[src/rtl/adc_spi_responder_if.sv]
`default_nettype none
// ============================================================================
// Module   : adc_spi_responder_if
// Purpose  : sen/sclk/sdin/sdout link between the ADC controller and responder
// Revision : 1.0 - initial release
// ============================================================================
interface adc_spi_responder_if;
    logic sen;
    logic sclk;
    logic sdin;
    logic sdout;
    logic sdout_oe;

    modport master (output sen, sclk, sdin, input sdout, sdout_oe);
    modport slave  (input sen, sclk, sdin, output sdout, sdout_oe);
endinterface
`default_nettype wire

[src/rtl/adc_spi_responder.sv]
`default_nettype none
// ============================================================================
// Module   : adc_spi_responder
// Purpose  : oversampled 24-bit serial register-port responder with local regs
// Revision : 1.0 - initial release
// ============================================================================
module adc_spi_responder #(
    parameter int NUM_REGS    = 16,
    parameter int DATA_W      = 16,
    parameter int SYNC_STAGES = 2
) (
    input  logic                       clk,
    input  logic                       reset,
    adc_spi_responder_if.slave         spi,
    output logic                       busy,
    output logic                       reg_wr_pulse,
    output logic [7:0]                 reg_wr_addr,
    output logic [DATA_W-1:0]          reg_wr_data,
    output logic [NUM_REGS*DATA_W-1:0] regs_flat,
    output logic                       frame_err
);
    localparam int         c_AW       = (NUM_REGS > 1) ? $clog2(NUM_REGS) : 1;
    localparam logic [7:0] c_NUM_REGS = 8'(NUM_REGS);
    localparam logic [3:0] c_CMD_LAST = 4'd7;
    localparam logic [3:0] c_DAT_LAST = 4'(DATA_W - 1);

    typedef enum logic [1:0] {
        S_IDLE = 2'd0,
        S_CMD  = 2'd1,
        S_DATA = 2'd2,
        S_DONE = 2'd3
    } state_t;

    state_t r_state, w_state_nxt;

    logic [SYNC_STAGES-1:0] r_sen_sync, r_sclk_sync, r_sdin_sync, r_sync_vld;
    logic                   r_sclk_d, r_armed;
    logic                   w_sen, w_sclk, w_sdin, w_rise, w_fall;

    logic [3:0]        r_cnt;
    logic [DATA_W-2:0] r_shift;
    logic [7:0]        r_cmd;
    logic [DATA_W-1:0] r_tx;
    logic              r_sdout, r_oe, r_pulse, r_ferr;
    logic [7:0]        r_wr_addr;
    logic [DATA_W-1:0] r_wr_data;
    logic [DATA_W-1:0] r_regs [NUM_REGS];

    logic              w_cmd_done, w_commit, w_abort;
    logic [7:0]        w_cmd_word;
    logic [DATA_W-1:0] w_data_word;
    logic              w_snap_ok, w_wr_ok, w_soft;

    // sen chain resets high so busy stays low; r_armed blocks a frame until sen is really seen high
    always_ff @(posedge clk) begin
        if (reset) begin
            r_sen_sync  <= '1;
            r_sclk_sync <= '0;
            r_sdin_sync <= '0;
            r_sync_vld  <= '0;
            r_sclk_d    <= 1'b0;
            r_armed     <= 1'b0;
        end else begin
            r_sen_sync  <= {r_sen_sync[SYNC_STAGES-2:0], spi.sen};
            r_sclk_sync <= {r_sclk_sync[SYNC_STAGES-2:0], spi.sclk};
            r_sdin_sync <= {r_sdin_sync[SYNC_STAGES-2:0], spi.sdin};
            r_sync_vld  <= {r_sync_vld[SYNC_STAGES-2:0], 1'b1};
            r_sclk_d    <= w_sclk;
            if (r_sync_vld[SYNC_STAGES-1] && w_sen) begin
                r_armed <= 1'b1;
            end
        end
    end

    assign w_sen  = r_sen_sync[SYNC_STAGES-1];
    assign w_sclk = r_sclk_sync[SYNC_STAGES-1];
    assign w_sdin = r_sdin_sync[SYNC_STAGES-1];
    assign w_rise = w_sclk & ~r_sclk_d;
    assign w_fall = ~w_sclk & r_sclk_d;

    assign w_cmd_word  = {r_shift[6:0], w_sdin};
    assign w_data_word = {r_shift, w_sdin};
    assign w_snap_ok   = ({1'b0, w_cmd_word[6:0]} < c_NUM_REGS);
    assign w_wr_ok     = ({1'b0, r_cmd[6:0]} < c_NUM_REGS);
    assign w_soft      = (r_cmd[6:0] == 7'd0) && w_data_word[0];

    always_ff @(posedge clk) begin
        if (reset) begin
            r_state <= S_IDLE;
        end else begin
            r_state <= w_state_nxt;
        end
    end

    // sen high in CMD/DATA is checked first so it beats a coincident final rise
    always_comb begin
        w_state_nxt = r_state;
        w_cmd_done  = 1'b0;
        w_commit    = 1'b0;
        w_abort     = 1'b0;
        case (r_state)
            S_IDLE: begin
                if (r_armed && !w_sen) w_state_nxt = S_CMD;
            end
            S_CMD: begin
                if (w_sen) begin
                    w_abort     = 1'b1;
                    w_state_nxt = S_IDLE;
                end else if (w_rise && r_cnt == c_CMD_LAST) begin
                    w_cmd_done  = 1'b1;
                    w_state_nxt = S_DATA;
                end
            end
            S_DATA: begin
                if (w_sen) begin
                    w_abort     = 1'b1;
                    w_state_nxt = S_IDLE;
                end else if (w_rise && r_cnt == c_DAT_LAST) begin
                    w_commit    = ~r_cmd[7];
                    w_state_nxt = S_DONE;
                end
            end
            S_DONE: begin
                if (w_sen) w_state_nxt = S_IDLE;
            end
            default: w_state_nxt = S_IDLE;
        endcase
    end

    always_ff @(posedge clk) begin
        if (reset) begin
            r_cnt     <= '0;
            r_shift   <= '0;
            r_cmd     <= '0;
            r_tx      <= '0;
            r_sdout   <= 1'b0;
            r_oe      <= 1'b0;
            r_pulse   <= 1'b0;
            r_ferr    <= 1'b0;
            r_wr_addr <= '0;
            r_wr_data <= '0;
            for (int i = 0; i < NUM_REGS; i++) r_regs[i] <= '0;
        end else begin
            r_pulse <= 1'b0;
            r_ferr  <= w_abort;

            if (r_state == S_IDLE) begin
                r_cnt <= '0;
            end else if ((r_state == S_CMD || r_state == S_DATA) && w_rise) begin
                r_cnt   <= w_cmd_done ? 4'd0 : r_cnt + 4'd1;
                r_shift <= {r_shift[DATA_W-3:0], w_sdin};
            end

            if (w_cmd_done) begin
                r_cmd <= w_cmd_word;
                if (w_cmd_word[7]) begin
                    r_tx <= w_snap_ok ? r_regs[w_cmd_word[c_AW-1:0]] : '0;
                end
            end

            if (r_state == S_DATA && r_cmd[7] && !w_sen && w_fall) begin
                r_sdout <= r_tx[DATA_W-1];
                r_tx    <= {r_tx[DATA_W-2:0], 1'b0};
                r_oe    <= 1'b1;
            end

            if (w_state_nxt == S_IDLE) begin
                r_sdout <= 1'b0;
                r_oe    <= 1'b0;
            end

            if (w_commit && w_wr_ok) begin
                r_pulse   <= 1'b1;
                r_wr_addr <= {1'b0, r_cmd[6:0]};
                r_wr_data <= w_data_word;
                if (w_soft) begin
                    for (int i = 0; i < NUM_REGS; i++) r_regs[i] <= '0;
                end else begin
                    r_regs[r_cmd[c_AW-1:0]] <= w_data_word;
                end
            end
        end
    end

    generate
        for (genvar g = 0; g < NUM_REGS; g++) begin : g_flat
            assign regs_flat[g*DATA_W +: DATA_W] = r_regs[g];
        end
    endgenerate

    assign spi.sdout    = r_sdout;
    assign spi.sdout_oe = r_oe;
    assign busy         = ~w_sen;
    assign reg_wr_pulse = r_pulse;
    assign reg_wr_addr  = r_wr_addr;
    assign reg_wr_data  = r_wr_data;
    assign frame_err    = r_ferr;
endmodule
`default_nettype wire

[src/flat_wrapper.sv]
// flat-port wrapper written by rule: the top's interface ports become plain ports
module adc_spi_responder_flat 
#(
    parameter int NUM_REGS    = 16,
    parameter int DATA_W      = 16,
    parameter int SYNC_STAGES = 2
)
  (clk, reset, busy, reg_wr_pulse, reg_wr_addr, reg_wr_data, regs_flat, frame_err, spi_sen, spi_sclk, spi_sdin, spi_sdout, spi_sdout_oe);
  adc_spi_responder_if spi_i ();
  input  logic clk;
  input  logic reset;
  output logic busy;
  output logic reg_wr_pulse;
  output logic [7:0] reg_wr_addr;
  output logic [DATA_W-1:0] reg_wr_data;
  output logic [NUM_REGS*DATA_W-1:0] regs_flat;
  output logic frame_err;
  input wire logic [$bits(spi_i.sen)-1:0] spi_sen;
  input wire logic [$bits(spi_i.sclk)-1:0] spi_sclk;
  input wire logic [$bits(spi_i.sdin)-1:0] spi_sdin;
  output wire logic [$bits(spi_i.sdout)-1:0] spi_sdout;
  output wire logic [$bits(spi_i.sdout_oe)-1:0] spi_sdout_oe;
  assign spi_i.sen = spi_sen;
  assign spi_i.sclk = spi_sclk;
  assign spi_i.sdin = spi_sdin;
  assign spi_sdout = spi_i.sdout;
  assign spi_sdout_oe = spi_i.sdout_oe;
  adc_spi_responder #(.NUM_REGS(NUM_REGS), .DATA_W(DATA_W), .SYNC_STAGES(SYNC_STAGES)) u_core (.clk(clk), .reset(reset), .spi(spi_i), .busy(busy), .reg_wr_pulse(reg_wr_pulse), .reg_wr_addr(reg_wr_addr), .reg_wr_data(reg_wr_data), .regs_flat(regs_flat), .frame_err(frame_err));
endmodule
[config.mk]
export PLATFORM = ihp-sg13g2
export DESIGN_NAME = adc_spi_responder_flat
export DESIGN_NICKNAME = d
export VERILOG_FILES = /design/src/rtl/adc_spi_responder_if.sv /design/src/rtl/adc_spi_responder.sv /design/src/flat_wrapper.sv
export SDC_FILE = /design/constraint.sdc
export NUM_CORES = 1
export LEC_CHECK = 0
export ABC_AREA = 1
export BUFFER_PORTS_ARGS = -buffer_cell sg13g2_buf_2
export CORE_ASPECT_RATIO = 1.75
export CORE_MARGIN = 22
export CORE_UTILIZATION = 52
export CTS_CLUSTER_SIZE = 6
export DETAILED_ROUTE_END_ITERATION = 10
export GPL_ROUTABILITY_DRIVEN = 0
export PLACE_DENSITY = 0.81
export SYNTH_ARGS = -nofsm -noshare
export SYNTH_HDL_FRONTEND = slang
export SYNTH_SLANG_ARGS = --single-unit
[constraint.sdc]
create_clock -name clk -period 3.15 [get_ports clk]
set_input_delay 0.1575 -clock clk [delete_from_list [all_inputs] [get_ports clk]]
set_output_delay 0.1575 -clock clk [all_outputs]
set_load 0.02 [all_outputs]
==> results of run 1 <==
## logic make-up after synthesis
group                     count (synthesis)
xor gates and xnor gates                  1
and+or+nand+nor                         791
DFF                                     338
other                                     2
AOI/OAI and AO/OA                       469
buffers and inverters                   370
## layer usage
| metal | vias up | global-route usage, % | wire, um |
|---|---|---|---|
| Metal1 | 8290 | - | - |
| Metal2 | 8300 | 36.1 | 42100 |
| Metal3 | 1458 | 21.5 | 40100 |
| Metal4 | 41 | 3.31 | 12300 |
| Metal5 | - | 0.0878 | 413 |
## Yosys cell counts, drive strengths merged
| cell | count | area, sq um |
|---|---|---|
| tielo | 1 | 7.26 |
| nor2 | 24 | 185 |
| tiehi | 1 | 7.26 |
| nor4 | 1 | 10.9 |
| xnor2 | 1 | 14.5 |
| nand4 | 136 | 1480 |
| nor2b | 25 | 227 |
| nand2 | 248 | 1820 |
| and3 | 4 | 50.8 |
| nor3 | 14 | 149 |
| inv | 155 | 855 |
| buf | 215 | 2140 |
| and2 | 1 | 9.07 |
| nand2b | 2 | 18.1 |
| nand3 | 336 | 3050 |
| dfrbpq | 338 | 16600 |
| a21oi | 187 | 1700 |
| o21ai | 282 | 2560 |
## worst reg2reg max path, stage by stage (launching register included)
cell	delay, ns
dfrbpq_1	0.21
inv_1	0.08
nor2_1	0.06
nand2_1	0.04
nor2_1	0.04
nand2_2	0.10
inv_2	0.08
a21oi_1	0.45
buf_1	0.28
buf_1	0.20
buf_1	0.19
buf_1	0.20
nand3_1	0.12
nand2_1	0.05
## metrics by stage
step	util [%]	cell area, sq um	hold WS (ns)	setup slack [ns]
2_1_floorplan	-	33300	0.246	1.84
3_3_place_gp	60.6	35800	0.249	1.17
3_5_place_dp	60.6	35800	0.254	1.06
4_1_cts	67.0	39600	0.00265	1.05
5_1_grt	67.0	39600	0.0171	0.853
6_report	67.0	39600	0.0300	0.937
## how the worst min path moves through the flow
stage	depth (start not counted)	end	start	slack, ns
floorplan	1	u_core.r_sclk_sync[1]	u_core.r_sclk_sync[0]	0.25
global placement	1	u_core.r_sclk_sync[1]	u_core.r_sclk_sync[0]	0.25
detailed placement	1	u_core.r_sclk_sync[1]	u_core.r_sclk_sync[0]	0.25
CTS	2	u_core.r_sclk_sync[1]	reset	0.003
global route	2	u_core.r_sclk_sync[1]	reset	0.02
finish	2	u_core.r_sclk_sync[1]	reset	0.03
## flip-flops by register name (all words and copies together) (netlist names)
| name | count |
|---|---|
| u_core.r_state | 2 |
| u_core.r_tx | 16 |
| u_core.reg_wr_pulse | 1 |
| u_core.frame_err | 1 |
| u_core.r_sen_sync | 2 |
| u_core.r_cmd | 8 |
| u_core.r_sclk_d | 1 |
| u_core.r_sync_vld | 2 |
| u_core.r_regs | 256 |
| u_core.spi.sdout_oe | 1 |
| u_core.spi.sdout | 1 |
| u_core.reg_wr_addr | 7 |
| u_core.r_cnt | 4 |
| u_core.r_shift | 15 |
| u_core.r_armed | 1 |
| u_core.r_sclk_sync | 2 |
| u_core.reg_wr_data | 16 |
| u_core.r_sdin_sync | 2 |
## where the power goes
| part | internal [uW] | switching [uW] | total (uW) |
|---|---|---|---|
| registers | 5820 | 2.67 | 5830 |
| logic | 32.7 | 150 | 183 |
| clock network | 3730 | 1560 | 5290 |
## area by class of cell
class	instances	area share (%)
clock inverter	1	0.0275
inverter	155	2.16
sequential	338	41.9
clock buffer	81	9.29
timing repair buffer	574	11.9
multi-input combinational	1261	28.5
tie	339	6.22
## what timing repair did
item,CTS,global route
setup buffers,0,0
endpoints found under the hold margin,3,0
hold buffers,4,0
==> flow_metrics.tcl, run 1 <==
set metrics [dict create \
    drtIter0Drc 1949 \
    cellLeakagePower_uw 1.49 \
    grt_start_max_net_pins 17 \
    min-delay-path-class "in2reg" \
    cts_root_buffer "buf_16" \
    r2r_cells 13 \
    grt_pass1_wl_mm 135 \
    rrSetupSlack_ns 0.94 \
    clk_pin_slew_worst_paths_ns 0.02 \
    hpwl_mm 75.0 \
    synth-seq-cells 338 \
    syn_to_final_growth_pct 28.3 \
    h-tree-depth 4 \
    hold_viol_final 0 \
    end_kind "flip-flop" \
    crit_type "reg2reg" \
    final_cell_mix "dfrbpq_1 (338), tiehi (338), nand3_1 (336)" \
    routed-via-count 18089 \
    drive_gt1_share_pct 14.1 \
    grt_pass1_vias 16716 \
    taps 0 \
    ioPinCount 290 \
    setup.worst_path.end "u_core.r_regs[7][6]" \
    drc 0 \
    fmax_ghz 0.452 \
    initial_utilization_pct 52.2 \
    cp_top_family "buffers and inverters" \
    yosysWarnings 1 \
    antenna_found_initial 0 \
    fp-row-count 85 \
    ant_nets 0 \
    cp_max_fo 8 \
    vias_per_cell 6.58 \
    num-fill-cells 2804 \
    cp-startpoint "u_core.r_state[1]" \
    ys_types 25 \
    synth_comb_area_leader "simple AND/OR/NAND/NOR gates" \
    dieArea_sq_um 83500 \
    place.port_buffers 288 \
    cp.depth 13 \
    wl_mm 94.9 \
    maxCapViolCount 0 \
    cp.arrival_ns 2.41 \
    cp_slowest_stage_delay_ns 0.45 \
    synth_cells 1971 \
    fp.dieH_um 366 \
    vdd_ir_drop_max_v 0.00620 \
    rsz0062_at_grt "false" \
    ctsResizeCount 0 \
    drt-wirelength-per-cell_um 34.5 \
    synth_compound_area_share_pct 13.8 \
    tritoncts "done" \
    cp_slowest_cell "a21oi_1" \
    finalSetupTns_ns 0 \
    regArea_sq_um 16600 \
    r2r_start "u_core.r_state[1]" \
    multi_input_area_sq_um 11300 \
    nNetsFinal 2748 \
    dp.cells 2663 \
    crit_chain "inv_1 > nor2_1 > nand2_1 > nor2_1 > nand2_2 > inv_2 > a21oi_1 > buf_1 > buf_1 > buf_1 > buf_1 > nand3_1 > nand2_1" \
    violations "fanout limit" \
    synth-simple-area-share_pct 22.7 \
    synth_mux_area_share_pct 0 \
    worstReg2RegEnd "u_core.r_regs[7][6]" \
    crit_top_cell "buf_1" \
    syn_area_sq_um 30800 \
    worst_pin_slew_ns 0.577 \
    cp-start-kind "flip-flop" \
    setup_viol 0 \
    postSynthAreaPerCell_sq_um 15.6 \
    cp.required_ns 3.34 \
    die_w_um 228 \
    drv_slew 0 \
    powerDensity_nw_per_um2 286 \
    fin_crit_sh_pct 70.3 \
    drv_fanout 1 \
    ys_seq_area_share_pct 53.7 \
    period_needed_ns 2.21 \
    globalRouteTotalUtil_pct 14.8 \
    skew_ns 0.00911 \
    cts.sinks 338 \
    path_buf_inv 6 \
    cts_buffers 74 \
    cts.path.max_buffers 3 \
    slew_headroom_pct 77.0 \
    grt-ovfl-total 0 \
    n_antenna_cell 0 \
    status "complete, but fails checks" \
    fin_total_pwr_uw 11300 \
    synth_xor_area_share_pct 0.0471 \
    insertion_delay_ns 0.32 \
    firstDrtPassIters 5 \
    layout.cells.non_filler 2749 \
    core-area_sq_um 59100 \
]
(Power assumes the default switching activity.)
==> run 2: changes to the inputs <==
Clock period 3.15 ns to 2.1 ns, I/O delays scaled along.
==> run 2 against run 1 <==
- the flow still finishes with violations (fanout limit)
- non-clock buffer count up 32
- via count is 0.11% higher
- first-iteration DRC count shrank 7.4%
- sequential share of layout area shrank 0.34 points
- clock-buffer cell count is the same
- fmax grew 12%
- worst hold slack better by 0.23 ns
- flip-flop and latch count unchanged
- wire length increased by 0.52%
- utilization rose by 0.54 points
==> flow_metrics.tcl, run 2 (synthesis gave the netlist of run 1 again) <==
set metrics [dict create \
    cts_setup_buffers 0 \
    pwr-share-clk_pct 46.7 \
    ioPinCount 290 \
    drt-wirelength-per-cell_um 34.3 \
    fin_hold_ws_ns 0.257 \
    vdd_ir_drop_max_v 0.00944 \
    hpwl_mm 75.4 \
    antenna_found_initial 0 \
    grt_start_max_net_pins 17 \
    setup_viol 0 \
    fin_crit_sh_pct 94.3 \
    largest_register_ffs 256 \
    whs_endpoint "u_core.r_sync_vld[1]" \
    crit_type "reg2reg" \
    hold_viol_final 0 \
    cp.required_ns 2.28 \
    period_needed_ns 1.98 \
    cp_max_fo 8 \
    finalSetupTns_ns 0 \
    ctsResizeCount 0 \
    min-delay-path-class "reg2reg" \
    dieArea_sq_um 83500 \
    taps 0 \
    vias_per_cell 6.51 \
    slew_headroom_pct 82.6 \
    cp_slowest_cell "nor2_2" \
    cp.arrival_ns 2.16 \
    die_w_um 228 \
    setup_ws_ns 0.120 \
    drc 0 \
    initial_utilization_pct 52.2 \
    grt_pass1_vias 16943 \
    n_antenna_cell 0 \
    tritoncts "done" \
    final_cell_mix "dfrbpq_1 (338), tiehi (338), nand3_1 (336)" \
    place.port_buffers 288 \
    grt_pass1_wl_mm 137 \
    wl_mm 95.4 \
    drv_slew 0 \
    maxCapViolCount 0 \
    grt-ovfl-total 0 \
    pwr-share-comb_pct 1.7 \
    intPower_uw 14400 \
    r2r_cells 10 \
    skew_ns 0.00925 \
    rrSetupSlack_ns 0.12 \
    nNetsFinal 2780 \
    clk_pin_slew_worst_paths_ns 0.02 \
    cts_buffers 74 \
    num-fill-cells 2794 \
    fp.dieH_um 366 \
    holdCritStartpoint "u_core.r_sync_vld[0]" \
    worstHoldPathCells 1 \
    end_kind "flip-flop" \
    worstReg2RegEnd "u_core.r_regs[2][13]" \
    power_frac_seq_pct 51.6 \
    cts_root_buffer "buf_16" \
    violations "fanout limit" \
    firstDrtPassIters 5 \
    insertion_delay_ns 0.31 \
    ant_nets 0 \
    powerDensity_nw_per_um2 425 \
    cellLeakagePower_uw 1.47 \
    globalRouteTotalUtil_pct 14.9 \
    drive_gt1_share_pct 14.7 \
    r2r_start "u_core.r_cnt[0]" \
    h-tree-depth 4 \
    cp_slowest_stage_delay_ns 0.24 \
    netSwitchingPower_uw 2560 \
    fmax_ghz 0.505 \
    place_ws_ns 0.213 \
    core-area_sq_um 59100 \
    drtIter0Drc 1805 \
    cts_hold_buffers 4 \
    largest_register "u_core.r_regs" \
    rsz0062_at_grt "false" \
    syn_to_final_growth_pct 29.3 \
    fp-row-count 85 \
    worst_pin_slew_ns 0.436 \
    status "complete, but fails checks" \
    crit_chain "nand3_1 > nor3_2 > nand2_2 > nor2_2 > buf_1 > nand3_1 > inv_2 > buf_1 > nand2_1 > o21ai_1" \
    routed-via-count 18109 \
    cts.path.max_buffers 3 \
    cp-start-kind "flip-flop" \
    cts.sinks 338 \
    drv_fanout 1 \
    p_sw_share_pct 15.1 \
]
[run 2: cell count changes in the layout (fill, tap and decap cells not counted)]
cell,change
buf_2,+15
buf_4,+4
buf_1,+11
buf_8,+2
[run 2: cell type report]
type                       instances  area (sq um)  share of cell area (%)
sequential                       338         16600                    41.5
multi-input combinational       1261         11300                    28.3
timing repair buffer             606          5050                    12.7
clock buffer                      81          3670                    9.21
tie                              339          2460                    6.17
inverter                         155           855                    2.14
clock inverter                     1          10.9                  0.0273
[run 2: how the worst max path moves through the flow]
stage	slack, ns	startpoint	end	depth (start not counted)
2_1_floorplan	0.79	u_core.r_cnt[1]	u_core.r_regs[12][12]	11
3_3_place_gp	0.34	u_core.r_state[1]	u_core.r_regs[12][14]	11
3_5_place_dp	0.21	u_core.r_cnt[1]	u_core.r_regs[2][13]	10
4_1_cts	0.19	u_core.r_cnt[0]	u_core.r_regs[2][13]	10
5_1_grt	0.03	u_core.r_cnt[0]	u_core.r_regs[2][13]	10
6_report	0.12	u_core.r_cnt[0]	u_core.r_regs[2][13]	10
[run 2: routing by layer]
layer	wire, um	global-route usage, %	up-vias
Metal5	505	0.0711	-
Metal3	40100	21.8	1411
Metal2	42100	36.9	8278
Metal4	12600	2.90	58
Metal1	-	-	8362
[run 2: critical path, delay by kind of cell (launching register included)]
family	cells	cell delay (ns)
flops	1	0.20
compound gates	1	0.06
buf+inv	3	0.51
simple gates	6	1.06
[run 2: power by group through the flow]
stage | Combinational (uW) | Sequential [uW] | Clock, uW
3_3_place_gp | 246 | 8800 | 0
2_1_floorplan | 184 | 8800 | 0
4_1_cts | 258 | 8740 | 7910
3_5_place_dp | 251 | 8800 | 0
5_1_grt | 312 | 8740 | 8160
6_report | 282 | 8740 | 7920
[run 2: metrics by stage]
step	cell area, sq um	std cells	util, %	total power, uW
3_5_place_dp	36100	2695	61.2	9060
6_report	39900	2781	67.5	16900
5_1_grt	39900	2781	67.5	17200
4_1_cts	39900	2781	67.5	16900
2_1_floorplan	33300	2308	-	8980
3_3_place_gp	36100	2695	61.2	9050
==> run 3: changes to the inputs <==
Settings changed: BUFFER_PORTS_ARGS -buffer_cell sg13g2_buf_2 to not set, CTS_CLUSTER_SIZE 6 to 7, DONT_BUFFER_PORTS set to 1, PLACE_DENSITY 0.81 to 0.75.
==> run 3 against run 2 <==
- the flow now finishes without violations
- via count fell by 8.0%
- clock skew barely moved
- wire length fell by 4.6%
- worst setup slack improved by 0.055 ns
- cell count fell by 11%
- total power fell by 7.4%
- clock power fell by 16%
- die area did not move
- sequential share of layout area rose by 3.7 points
- non-clock buffer count fell by 281
- critical path type unchanged
- critical endpoint is now u_core.r_regs[6][3]
==> flow_metrics.tcl, run 3 (synthesis gave the netlist of run 1 again) <==
set metrics [dict create \
    core-area_sq_um 59100 \
    insertion_delay_ns 0.29 \
    min-delay-path-class "in2reg" \
    holdCritStartpoint "reset" \
    cp_max_fo 7 \
    drv_slew 0 \
    crit_type "reg2reg" \
    grt_pass1_wl_mm 127 \
    intPower_uw 13300 \
    h-tree-depth 3 \
    cp.arrival_ns 2.09 \
    netSwitchingPower_uw 2350 \
    ctsResizeCount 0 \
    rrSetupSlack_ns 0.17 \
    n_antenna_cell 0 \
    cts.path.max_buffers 3 \
    fp.dieH_um 366 \
    finalSetupTns_ns 0 \
    crit_chain "nand3_1 > nor3_2 > nand2_2 > nor2_2 > buf_1 > nand4_1 > buf_1 > nand3_1 > nand2_1" \
    p_sw_share_pct 15.0 \
    largest_register "u_core.r_regs" \
    maxCapViolCount 0 \
    grt-ovfl-total 0 \
    fin_crit_sh_pct 91.7 \
    firstDrtPassIters 5 \
    grt_start_max_net_pins 30 \
    grt_use_metal3_pct 21.5 \
    slew_headroom_pct 83.1 \
    worst_pin_slew_ns 0.423 \
    dieArea_sq_um 83500 \
    num-fill-cells 3003 \
    antenna_found_initial 0 \
    metal4_length_mm 9.93 \
    ant_nets 0 \
    cp-start-kind "flip-flop" \
    cp.required_ns 2.27 \
    grt.busiest_layer "Metal2" \
    drv_fanout 0 \
    metal4_usage_pct 1.64 \
    cp_slowest_stage_delay_ns 0.38 \
    regArea_sq_um 16600 \
    grt_pass1_vias 15031 \
    whs_endpoint "u_core.r_tx[0]" \
    tritoncts "done" \
    hold_viol_final 0 \
    ioPinCount 290 \
    wl_metal3_mm 40.7 \
    power_frac_seq_pct 55.7 \
    syn_to_final_growth_pct 18.7 \
    cts_buffers 58 \
    status "finished clean" \
    rsz0062_at_grt "false" \
    largest_register_ffs 256 \
    powerDensity_nw_per_um2 429 \
    place_ws_ns 0.244 \
    fp-row-count 85 \
    metal2_usage_pct 34.5 \
    routed-via-count 16660 \
    globalRouteTotalUtil_pct 14.0 \
    taps 0 \
    final_cell_mix "dfrbpq_1 (338), tiehi (338), nand3_1 (336)" \
    worstHoldPathCells 3 \
    cellLeakagePower_uw 1.60 \
    drc 0 \
    place.port_buffers 0 \
    setup_ws_ns 0.174 \
    drt-wirelength-per-cell_um 36.6 \
    wl_mm 91.0 \
    wl_metal2_mm 40.3 \
    skew_ns 0.00938 \
    setup_viol 0 \
    cp_slowest_cell "nand4_1" \
    hpwl_mm 72.8 \
    r2r_cells 9 \
    vias_per_cell 6.71 \
    end_kind "flip-flop" \
    pwr-share-clk_pct 42.6 \
    die_w_um 228 \
    clk_pin_slew_worst_paths_ns 0.02 \
    drtIter0Drc 1588 \
    pwr-share-comb_pct 1.7 \
    drive_gt1_share_pct 4.27 \
    fmax_ghz 0.519 \
    vdd_ir_drop_max_v 0.0103 \
    cts.sinks 338 \
    multi_input_area_sq_um 11300 \
    initial_utilization_pct 52.2 \
    period_needed_ns 1.93 \
    r2r_start "u_core.r_cnt[1]" \
    worstReg2RegEnd "u_core.r_regs[6][3]" \
    cts_root_buffer "buf_16" \
    nNetsFinal 2483 \
]
==> run 3: changes by cell type in the layout (fill, tap and decap cells not counted) <==
cell    change
buf_16     -15
buf_4       -3
buf_2     -283
inv_4       -1
buf_8       -1
buf_1       +6
==> run 3: final cells by class <==
type                            instances  area share [%]
Clock buffer                           66            8.18
Inverter                              155            2.34
Multi-Input combinational cell       1261            30.8
Sequential cell                       338            45.3
Tie cell                              339            6.72
Timing Repair Buffer                  325            6.71
==> run 3: repair_timing <==
action / CTS / global route
hold buffers: 4 / 0
hold endpoints to repair: 30 / 0
setup buffers: 0 / 0
==> run 3: worst max path at each step <==
stage / start / endpoint / slack (ns) / cells past startpoint
after floorplan: u_core.r_cnt[1] / u_core.r_regs[12][12] / 0.79 / 11
after global placement: u_core.r_cnt[1] / u_core.r_regs[6][15] / 0.28 / 9
after detailed placement: u_core.r_cnt[1] / u_core.r_regs[10][15] / 0.24 / 10
after CTS: u_core.r_cnt[1] / u_core.r_regs[10][15] / 0.24 / 10
after global routing: u_core.r_cnt[0] / u_core.r_regs[10][15] / 0.01 / 10
final: u_core.r_cnt[1] / u_core.r_regs[6][3] / 0.17 / 9
==> run 3: critical path: cells and delay by family, from the launching register on <==
kind,cells,cell delay [ns]
and+or+nand+nor,7,1.22
buffers and inverters,2,0.39
DFF,1,0.19
==> run 3: power by group through the flow <==
stage,Clock (uW),Combinational (uW),Sequential [uW]
after detailed placement,0,236,8800
after floorplan,0,184,8800
final,6680,273,8740
after global routing,6870,300,8730
after CTS,6650,249,8730
after global placement,0,233,8800
==> run 3: routing by layer <==
| metal | vias up | share of wire [%] |
|---|---|---|
| Metal2 | 7779 | 44 |
| Metal1 | 7767 | - |
| Metal4 | 17 | 11 |
| Metal3 | 1097 | 45 |
| Metal5 | - | 0.13 |
==> run 3: stage by stage <==
step           util [%]  hold slack, ns  cells  area [sq um]  total power, uW
2_1_floorplan         -           0.195   2308         33300             8980
3_3_place_gp       56.7           0.184   2408         33500             9040
3_5_place_dp       56.7           0.186   2408         33500             9040
4_1_cts            61.9          0.0535   2478         36500            15600
5_1_grt            61.9          0.0601   2484         36600            15900
6_report           61.9          0.0753   2484         36600            15700
